File: config.mk
export PLATFORM = ihp-sg13g2
export DESIGN_NAME = muldiv_sequencer
export DESIGN_NICKNAME = d
export VERILOG_FILES = /design/src/rtl/muldiv_sequencer.sv
export SDC_FILE = /design/constraint.sdc
export NUM_CORES = 1
export LEC_CHECK = 0
export BUFFER_PORTS_ARGS = -buffer_cell sg13g2_buf_2
export CORE_MARGIN = 20
export CORE_UTILIZATION = 30
export CTS_CLUSTER_DIAMETER = 30
export DETAILED_ROUTE_END_ITERATION = 10
export SLEW_MARGIN = 25
export SYNTH_ARGS = -nofsm -noshare
export SYNTH_HDL_FRONTEND = slang
export SYNTH_SLANG_ARGS = --single-unit
File: constraint.sdc
create_clock -name clk -period 2.9 [get_ports clk]
set_input_delay 0.58 -clock clk [delete_from_list [all_inputs] [get_ports clk]]
set_output_delay 0.58 -clock clk [all_outputs]
set_load 0.01 [all_outputs]
File: src/rtl/muldiv_sequencer.sv
// rtl/muldiv_sequencer.sv - iterative MUL/DIV/DIVU/REM/REMU sequencer
module muldiv_sequencer #(
  parameter int WIDTH = 32,
  parameter int CNT_W = $clog2(WIDTH) + 1
) (
  input  logic             clk,
  input  logic             rst,
  input  logic             start,
  input  logic [2:0]       funct3,
  input  logic [WIDTH-1:0] src_a,
  input  logic [WIDTH-1:0] src_b,
  output logic             busy,
  output logic             done,
  output logic [WIDTH-1:0] result
);

  typedef enum logic [1:0] {IDLE, CALC, FIX, DONE} state_t;

  state_t             state, state_next;
  logic [2:0]         op;
  logic               sign_a, sign_b;
  logic [WIDTH-1:0]   acc, quo, dvs, res_q;
  logic [CNT_W-1:0]   cnt;

  logic               in_is_mul, in_is_div, in_signed, in_fast;
  logic [WIDTH-1:0]   in_fast_res, abs_a, abs_b;
  logic [WIDTH:0]     div_sh, div_diff;
  logic               neg_q, neg_r;
  logic [WIDTH-1:0]   fix_res;

  assign in_is_mul = (funct3 == 3'b000);
  assign in_is_div = funct3[2];
  assign in_signed = in_is_div & ~funct3[0];
  assign in_fast   = ~(in_is_mul | in_is_div) | (in_is_div & (src_b == '0));
  // Divide-by-zero: quotient all ones, remainder is the dividend; unsupported ops give 0.
  assign in_fast_res = ~(in_is_mul | in_is_div) ? '0 :
                       funct3[1]                ? src_a : '1;
  assign abs_a = (in_signed & src_a[WIDTH-1]) ? (~src_a + 1'b1) : src_a;
  assign abs_b = (in_signed & src_b[WIDTH-1]) ? (~src_b + 1'b1) : src_b;

  assign div_sh   = {acc, quo[WIDTH-1]};
  assign div_diff = div_sh - {1'b0, dvs};

  // Modulo-2^WIDTH negation makes the signed-overflow case come out right unaided.
  assign neg_q   = (op == 3'b100) & (sign_a ^ sign_b);
  assign neg_r   = (op == 3'b110) & sign_a;
  assign fix_res = (op == 3'b000) ? acc :
                   op[1]          ? (neg_r ? (~acc + 1'b1) : acc) :
                                    (neg_q ? (~quo + 1'b1) : quo);

  always_ff @(posedge clk) begin
    if (rst) state <= IDLE;
    else     state <= state_next;
  end

  always_comb begin
    state_next = state;
    case (state)
      IDLE: if (start) state_next = in_fast ? DONE : CALC;
      CALC: if (cnt == CNT_W'(1)) state_next = FIX;
      FIX:  state_next = DONE;
      DONE: state_next = IDLE;
      default: state_next = IDLE;
    endcase
  end

  always_ff @(posedge clk) begin
    if (rst) begin
      op     <= '0;
      sign_a <= 1'b0;
      sign_b <= 1'b0;
      acc    <= '0;
      quo    <= '0;
      dvs    <= '0;
      res_q  <= '0;
      cnt    <= '0;
    end else begin
      case (state)
        IDLE: begin
          if (start) begin
            op     <= funct3;
            sign_a <= in_signed & src_a[WIDTH-1];
            sign_b <= in_signed & src_b[WIDTH-1];
            acc    <= '0;
            if (in_fast) begin
              res_q <= in_fast_res;
            end else begin
              cnt <= CNT_W'(WIDTH);
              quo <= in_is_mul ? src_b : abs_a;
              dvs <= in_is_mul ? src_a : abs_b;
            end
          end
        end
        CALC: begin
          cnt <= cnt - CNT_W'(1);
          if (op == 3'b000) begin
            // quo holds the multiplier, dvs the shifting multiplicand.
            if (quo[0]) acc <= acc + dvs;
            dvs <= dvs << 1;
            quo <= quo >> 1;
          end else if (!div_diff[WIDTH]) begin
            acc <= div_diff[WIDTH-1:0];
            quo <= {quo[WIDTH-2:0], 1'b1};
          end else begin
            acc <= div_sh[WIDTH-1:0];
            quo <= {quo[WIDTH-2:0], 1'b0};
          end
        end
        FIX:     res_q <= fix_res;
        default: ;
      endcase
    end
  end

  assign busy   = (state == CALC) | (state == FIX);
  assign done   = (state == DONE);
  assign result = done ? res_q : '0;

endmodule

==> results_dict.tcl, run 1 <==
set metrics [dict create \
    avgViaCountPerCell 6.45 \
    vias 17000 \
    cp.arrival_ns 2.91 \
    crit_type "flop to flop" \
    syn_inst 2340 \
    cpPeakStageDelay_ns 0.23 \
    rows 78 \
    synth-seq-cells 141 \
    drt_iter0_drc 1259 \
    firstDrtPassIters 5 \
    start_kind "flop" \
    antenna_cells 0 \
    clock_sinks 141 \
    clkTransAtPathRegs_ns 0.02 \
    slew-limit-headroom_pct 79.7 \
    die-area_sq_mm 0.116 \
    taps 0 \
    cts_tree "built" \
    ys.flop_type "dfrbpq_1" \
    crit_family "simple AND/OR/NAND/NOR gates" \
    root_buffer "buf_16" \
    clockBufferDepth 3 \
    coreArea_sq_mm 0.0887 \
    syn-cell-area_sq_mm 0.0272 \
    setup_violations 0 \
    p_leak_uw 3.70 \
    yosys-top-cells-area "dfrbpq_1 25%, o21ai_1 8.3%, a21oi_1 8.2%" \
    critPathBufInv 3 \
    gp_congestion 0.529 \
    nets 2691 \
    die_w_microns 341 \
    synth_top_area_share_pct 25.4 \
    status "finished with violations" \
    setup_ws_ns 0.148 \
    antenna_found_initial 0 \
    ir_worst_vdd_v 0.00502 \
    p_per_area_mw_per_mm2 281 \
    grt_max_degree 17 \
    drt.antenna.violating_nets 0 \
    syn_to_final_growth_pct 15.9 \
    start_util_pct 30.7 \
    final_area_sq_mm 0.0315 \
    hold_viol 0 \
    grt_pass1_wl_microns 115000 \
    finalWirelength_microns 77500 \
    wl_per_cell_microns 29.4 \
    die_h_microns 341 \
    final.min_clock_period_ns 2.75 \
    synth_top_area_cell "dfrbpq_1" \
    yosysMostFrequentCell "nor2_1" \
    clk_latency_ns 0.30 \
    grt_usage_pct 8.53 \
    maxSlewViolCount 0 \
    cts_buffers 49 \
    critPathSlowestCell "or4_1" \
    layout-drive-gt1-share_pct 8.05 \
    gr-total-overflow 0 \
    drc 0 \
    failed_checks "max-fanout violations" \
    hold_ws_ns 0.293 \
    fin_crit_sh_pct 94.9 \
    synth.avg_cell_area_sq_um 11.6 \
    grt_pass1_vias 16000 \
    ys_top_cells_by_count "294 x nor2_1, 287 x buf_1, 270 x nand2_1" \
    crit_fanout 8 \
    dpl.hpwl_microns 63700 \
    pre_cts_ws_ns -0.164 \
    htree_levels 5 \
    portBuffers 103 \
    crit_path_end_kind "flop" \
    required_ns 3.06 \
    hold_path_class "flop to flop" \
    place_area_sq_mm 0.0291 \
    io_pins 104 \
    crit_chain "nor2b_2 -> or4_1 -> nor4_2 -> and4_1 -> o21ai_1 -> buf_2 -> a221oi_1 -> a21o_1 -> nand4_1 -> nand4_1 -> o21ai_1 -> a221oi_1 -> or3_1 -> buf_8 -> buf_8 -> a21oi_1 -> o21ai_1 -> nand4_1" \
    yosysSeqAreaShare_pct 25.4 \
    maxCapViolCount 0 \
    fmax_mhz 363 \
    ys_warn_count 1 \
    rsz0062_at_grt "true" \
    skew_ns 0.00823 \
    tightestPinTransition_ns 0.510 \
    synth_cell_types 34 \
    drv_fanout 1 \
]
## per-stage QoR
stage                     TNS (ns)  utilization [%]  power [uW]  cells
after floorplan            -0.0572                -        4720   2480
after detailed placement     -2.70             32.7        5420   2558
final                            0             35.5        8870   2632
after CTS                        0             35.3        8810   2620
after global routing       -0.0386             35.5        9240   2632
after global placement           0             32.7        5400   2557
## metal layers
| metal | up-vias | GRT usage [%] | routed length, microns |
|---|---|---|---|
| Metal1 | 8366 | - | - |
| Metal2 | 7856 | 20.6 | 37000 |
| Metal3 | 756 | 13.5 | 33900 |
| Metal4 | 10 | 0.729 | 6490 |
| Metal5 | - | 0 | 70 |
## sequential cells by signal (all words and copies together), names as in the netlist
register	flops
acc	32
sign_b	1
state	2
dvs	32
op	3
cnt	6
res_q	32
quo	32
sign_a	1
## repair_timing
| item | 4_1_cts | 5_1_grt |
|---|---|---|
| hold buffers | 0 | 0 |
| gates resized for setup | 0 | 15 |
| endpoints found under the setup margin | 0 | 51 |
| setup buffers | 0 | 12 |
## final timing paths
check,start,end,slack [ns],cells past startpoint
hold reg to reg,res_q[21]$_SDFFE_PP0P_,res_q[21]$_SDFFE_PP0P_,0.29,2
hold / removal,res_q[21]$_SDFFE_PP0P_,res_q[21]$_SDFFE_PP0P_,0.29,2
setup reg to reg,acc[14]$_SDFFE_PP0P_,acc[30]$_SDFFE_PP0P_,0.15,18
setup / recovery,acc[14]$_SDFFE_PP0P_,acc[30]$_SDFFE_PP0P_,0.15,18
## power breakdown
| group | internal, uW | switching (uW) |
|---|---|---|
| registers | 2950 | 216 |
| clock network | 2460 | 918 |
| logic | 892 | 1420 |
## area by class of cell
cell class,instances,area (sq um)
Clock buffer,49,2220
Inverter,76,414
Sequential cell,141,6910
Fill cell,5957,57200
Tie cell,141,1020
Multi-Input combinational cell,1791,17400
Clock inverter,13,70.8
Timing Repair Buffer,421,3530
## cells in the final DEF (no fill, tap or decap)
master and count:
a21o_1 25, a21oi_1 245, a21oi_2 3, a221oi_1 75, a22oi_1 63, and2_1 57, and3_1 7, and4_1 3
buf_1 277, buf_16 50, buf_2 127, buf_4 6, buf_8 10, dfrbpq_1 141, inv_1 89, mux2_1 10
nand2_1 268, nand2_2 2, nand2b_1 43, nand2b_2 1, nand3_1 32, nand3b_1 3, nand4_1 20, nor2_1 294
nor2_2 4, nor2b_1 39, nor2b_2 3, nor3_1 71, nor3_2 1, nor4_1 18, nor4_2 4, o21ai_1 249
or2_1 23, or2_2 1, or3_1 10, or4_1 6, tiehi 141, xnor2_1 146, xor2_1 65
## tightest hold or removal path: cells and delay by family (launching register included)
kind,cells,cell delay [ns]
compound gates,1,0.05
flops,1,0.17
simple gates,1,0.03
## cells by family (layout without fill, tap and decap cells)
family          after synthesis  count (layout)  synth area share, %
buf+inv                     407             559                 11.0
xor+xnor                    211             211                 11.3
simple gates                910             910                 27.5
compound gates              660             660                 24.3
mux                          10              10                0.667
flops                       141             141                 25.4
other cells                   1             141               0.0267
Power figures use the tool's default switching activity.
==> run 2: changes to the inputs <==
Settings changed: SETUP_SLACK_MARGIN set to 0.15.
==> results_dict.tcl, run 2 (same netlist as run 1, synthesis figures left out) <==
set metrics [dict create \
    postCtsHoldBufs 0 \
    setup_violations 1 \
    cpPeakStageDelay_ns 0.20 \
    drt_iter0_drc 1297 \
    final_util_pct 36.1 \
    slew-limit-headroom_pct 78.3 \
    gr-total-overflow 0 \
    power_switching_uw 2580 \
    power_uw 8930 \
    critPathSlowestCell "dfrbpq_1" \
    setup_ws_ns -0.0414 \
    layout-drive-gt1-share_pct 9.38 \
    maxCapViolCount 0 \
    failed_checks "max-fanout violations, negative setup slack" \
    rsz0062_at_grt "true" \
    swShare_pct 28.9 \
    drc 0 \
    internal-power_uw 6350 \
    hold_viol 0 \
    root_buffer "buf_16" \
    die-area_sq_mm 0.116 \
    clock_sinks 141 \
    nets 2734 \
    skew_ns 0.00812 \
    fmax_mhz 340 \
    drt.antenna.violating_nets 0 \
    grt_usage_pct 8.42 \
    pre_cts_ws_ns 0.000132 \
    power.share.clock_pct 37.9 \
    p_per_area_mw_per_mm2 279 \
    clkTransAtPathRegs_ns 0.02 \
    p_leak_uw 3.67 \
    pwr-share-seq_pct 35.6 \
    final.min_clock_period_ns 2.94 \
    dpl.hpwl_microns 63200 \
    io_pins 104 \
    maxSlewViolCount 0 \
    portBuffers 103 \
    firstDrtPassIters 5 \
    avgViaCountPerCell 6.38 \
    layout_common_cells "309 x buf_1, 291 x nor2_1, 270 x nand2_1, 249 x o21ai_1, 241 x a21oi_1" \
    clk_latency_ns 0.30 \
    coreArea_sq_mm 0.0887 \
    antenna_cells 0 \
    die_w_microns 341 \
    tightestPinTransition_ns 0.545 \
    ir_worst_vdd_v 0.0202 \
    required_ns 3.07 \
    finalWirelength_microns 77800 \
    cp_common_cell "buf_1" \
    crit_fanout 4 \
    vias 17100 \
    start_util_pct 30.7 \
    wl_per_cell_microns 29.1 \
    htree_levels 5 \
    drv_fanout 1 \
    cp.arrival_ns 3.11 \
    cts_buffers 49 \
    crit_type "flop to flop" \
    layout_commonest_cell "buf_1" \
    clockBufferDepth 3 \
    rows 78 \
    die_h_microns 341 \
    antenna_found_initial 0 \
    gp_congestion 0.538 \
    final_area_sq_mm 0.0321 \
    syn_to_final_growth_pct 17.8 \
    cts_tree "built" \
    taps 0 \
    crit_path_end_kind "flop" \
    grt_pass1_vias 16000 \
    grt_max_degree 17 \
    fin_crit_sh_pct 101 \
    hold_path_class "flop to flop" \
    place_area_sq_mm 0.0292 \
    start_kind "flop" \
    comb_power_share_pct 26.5 \
    status "finished with violations" \
    grt_pass1_wl_microns 114000 \
]
## run 2: cell count changes in the layout (fill, tap and decap cells not counted), moves of 4 or more
cell and change:
buf_1 +32, dfrbpq_1 -12, dfrbpq_2 +12, buf_8 +7, buf_2 +6, nor4_1 -6
nor4_2 +6, a21oi_1 -4, a21oi_2 +4
## run 2: cell type report
class / count / area (sq um)
inverters: 76 / 414
flip-flops and latches: 141 / 6930
repair buffers: 464 / 3920
clock buffers: 49 / 2220
tie cells: 141 / 1020
multi-input cells: 1791 / 17500
clock inverters: 13 / 70.8
fillers: 5919 / 56700
## run 2: metrics by stage
step	cells	setup TNS (ns)	hold slack, ns
2_1_floorplan	2480	-0.0570	0.272
3_3_place_gp	2557	0	0.304
3_5_place_dp	2557	0	0.301
4_1_cts	2623	0	0.277
5_1_grt	2675	-0.250	0.332
6_report	2675	-0.0414	0.306
## run 2: power groups by stage
stage | Combinational, uW | Sequential, uW | Clock (uW)
3_5_place_dp | 2260 | 3190 | 0
2_1_floorplan | 1760 | 3000 | 0
3_3_place_gp | 2240 | 3190 | 0
6_report | 2370 | 3180 | 3390
5_1_grt | 2590 | 3200 | 3500
4_1_cts | 2280 | 3170 | 3400
## run 2: timing repair
item | CTS | global route
pin swaps | 4 | 33
setup buffers | 4 | 52
endpoints found under the setup margin | 20 | 44
gates resized for setup | 3 | 42
## run 2: routing by layer
layer   wire (microns)  global-route usage, %  part of all wire, %
Metal2           37500                   20.3                   48
Metal3           34000                   13.5                   44
Metal4            6150                  0.704                  7.9
Metal5             142                      0                 0.18
## run 2: final timing paths
kind | from | endpoint | slack [ns] | depth (start not counted)
worst max-delay path | acc[1]$_SDFFE_PP0P_ | acc[2]$_SDFFE_PP0P_ | -0.04 | 33
worst min-delay path | res_q[28]$_SDFFE_PP0P_ | res_q[28]$_SDFFE_PP0P_ | 0.31 | 2
worst max register to register | acc[1]$_SDFFE_PP0P_ | acc[2]$_SDFFE_PP0P_ | -0.04 | 33
worst min register to register | res_q[28]$_SDFFE_PP0P_ | res_q[28]$_SDFFE_PP0P_ | 0.31 | 2
## run 2: critical path, delay by kind of cell, from the launching register on
kind | cells | cell delay [ns]
and+or+nand+nor | 2 | 0.19
AOI/OAI and AO/OA | 4 | 0.48
buffers and inverters | 26 | 1.83
DFF | 1 | 0.20
xor gates and xnor gates | 1 | 0.12
==> run 3: changes to the inputs <==
Settings changed: REMOVE_ABC_BUFFERS set to 1.
==> results_dict.tcl, run 3 (same netlist as run 1, synthesis figures left out) <==
set metrics [dict create \
    clock_sinks 141 \
    rsz0062_at_grt "true" \
    start_kind "flop" \
    layout-drive-gt1-share_pct 10.0 \
    required_ns 3.08 \
    firstDrtPassIters 4 \
    coreArea_sq_mm 0.0887 \
    maxSlewViolCount 0 \
    drv_fanout 1 \
    crit_type "flop to flop" \
    layout_commonest_cell "buf_1" \
    crit_fanout 7 \
    antenna_cells 0 \
    drc 0 \
    p_leak_uw 3.67 \
    wl_per_cell_microns 28.0 \
    avgViaCountPerCell 6.35 \
    antenna_found_initial 0 \
    gr-total-overflow 0 \
    rows 78 \
    io_pins 104 \
    finalWirelength_microns 74600 \
    cp.arrival_ns 2.86 \
    grt_pass1_wl_microns 112000 \
    drt.antenna.violating_nets 0 \
    final.min_clock_period_ns 2.68 \
    dpl.hpwl_microns 60100 \
    skew_ns 0.00998 \
    clockBufferDepth 3 \
    hold_ws_ns 0.297 \
    fillers 5899 \
    p_per_area_mw_per_mm2 278 \
    multi_input_area_sq_mm 0.0175 \
    critPathBufInv 4 \
    grt_usage_pct 8.17 \
    critPathSlowestCell "a221oi_1" \
    start_util_pct 30.7 \
    crit_chain "buf_2 -> nand2b_1 -> nand4_1 -> buf_1 -> or2_1 -> a21oi_2 -> o21ai_1 -> a221oi_1 -> a21o_1 -> nand4_1 -> nand4_1 -> o21ai_1 -> a221oi_1 -> nor3_2 -> buf_8 -> buf_8 -> o21ai_1 -> a21oi_2 -> or3_1" \
    die-area_sq_mm 0.116 \
    nets 2726 \
    grt_pass1_vias 16200 \
    cts_buffers 49 \
    gp_congestion 0.528 \
    portBuffers 103 \
    htree_levels 5 \
    clkTransAtPathRegs_ns 0.02 \
    hold_path_class "flop to flop" \
    drt_iter0_drc 1085 \
    hold_viol 0 \
    grt_max_degree 17 \
    tightestPinTransition_ns 0.688 \
    setup_violations 0 \
    layout_common_cells "286 x buf_1, 285 x nor2_1, 261 x nand2_1, 249 x o21ai_1, 243 x a21oi_1" \
    seq_area_sq_mm 0.00692 \
    crit_path_end_kind "flop" \
    syn_to_final_growth_pct 18.9 \
    cpPeakStageDelay_ns 0.23 \
    taps 0 \
    fmax_mhz 374 \
    root_buffer "buf_16" \
    maxCapViolCount 0 \
    slew-limit-headroom_pct 72.6 \
    ir_worst_vdd_v 0.0126 \
    failed_checks "max-fanout violations" \
    die_h_microns 341 \
    setup_tns_ns 0 \
    fin_crit_sh_pct 92.3 \
    cts_tree "built" \
    vias 16900 \
    die_w_microns 341 \
    status "finished with violations" \
    clk_latency_ns 0.30 \
    crit_family "compound AO/OA/AOI/OAI gates" \
]
-- run 3: repair_timing --
action,4_1_cts,5_1_grt
hold buffers,0,0
pin swaps,0,54
setup endpoints to repair,3,77
setup buffers,0,37
gates resized for setup,2,65
-- run 3: layout make-up --
cell class                 count  area share (%)
multi-input combinational   1791            54.0
sequential                   141            21.4
timing repair buffer         456            13.1
clock buffer                  49            6.87
tie                          141            3.16
inverter                      76            1.28
clock inverter                13           0.219
-- run 3: worst reg2reg max path, stage delays in order, from the launching register on --
cell	delay, ns
dfrbpq_1	0.20
buf_2	0.12
nand2b_1	0.08
nand4_1	0.14
buf_1	0.11
or2_1	0.12
a21oi_2	0.10
o21ai_1	0.12
a221oi_1	0.22
a21o_1	0.15
nand4_1	0.11
nand4_1	0.11
o21ai_1	0.11
a221oi_1	0.23
nor3_2	0.10
buf_8	0.11
buf_8	0.08
o21ai_1	0.11
a21oi_2	0.09
or3_1	0.16
-- run 3: path summary, 6_finish.rpt --
path              slack (ns)  cells past startpoint              startpoint                      to
hold reg to reg         0.30                      2  res_q[26]$_SDFFE_PP0P_  res_q[26]$_SDFFE_PP0P_
setup / recovery        0.22                     19     dvs[6]$_SDFFE_PP0P_    acc[23]$_SDFFE_PP0P_
setup reg to reg        0.22                     19     dvs[6]$_SDFFE_PP0P_    acc[23]$_SDFFE_PP0P_
hold / removal          0.30                      2  res_q[26]$_SDFFE_PP0P_  res_q[26]$_SDFFE_PP0P_
-- run 3: routing by layer --
metal	up-vias	wire length [microns]	GRT usage, %
Metal5	-	19	0
Metal4	2	4930	0.0472
Metal3	684	33300	13.2
Metal2	7831	36400	20.1
Metal1	8423	-	-
-- run 3: through the flow --
stage | utilization [%] | cells | worst slack [ns] | total power (uW) | cell area [sq um]
2_1_floorplan | - | 2149 | -1.37 | 4520 | 25700
3_3_place_gp | 33.1 | 2568 | 0.0196 | 5430 | 29400
3_5_place_dp | 33.1 | 2568 | -0.0344 | 5460 | 29400
4_1_cts | 35.7 | 2630 | 0.144 | 8850 | 31700
5_1_grt | 36.5 | 2667 | 0.0109 | 9380 | 32400
6_report | 36.5 | 2667 | 0.223 | 9000 | 32400
-- run 3: where the power goes --
part	switching, uW	internal (uW)
Sequential	197	2960
Clock	909	2460
Combinational	1460	1010
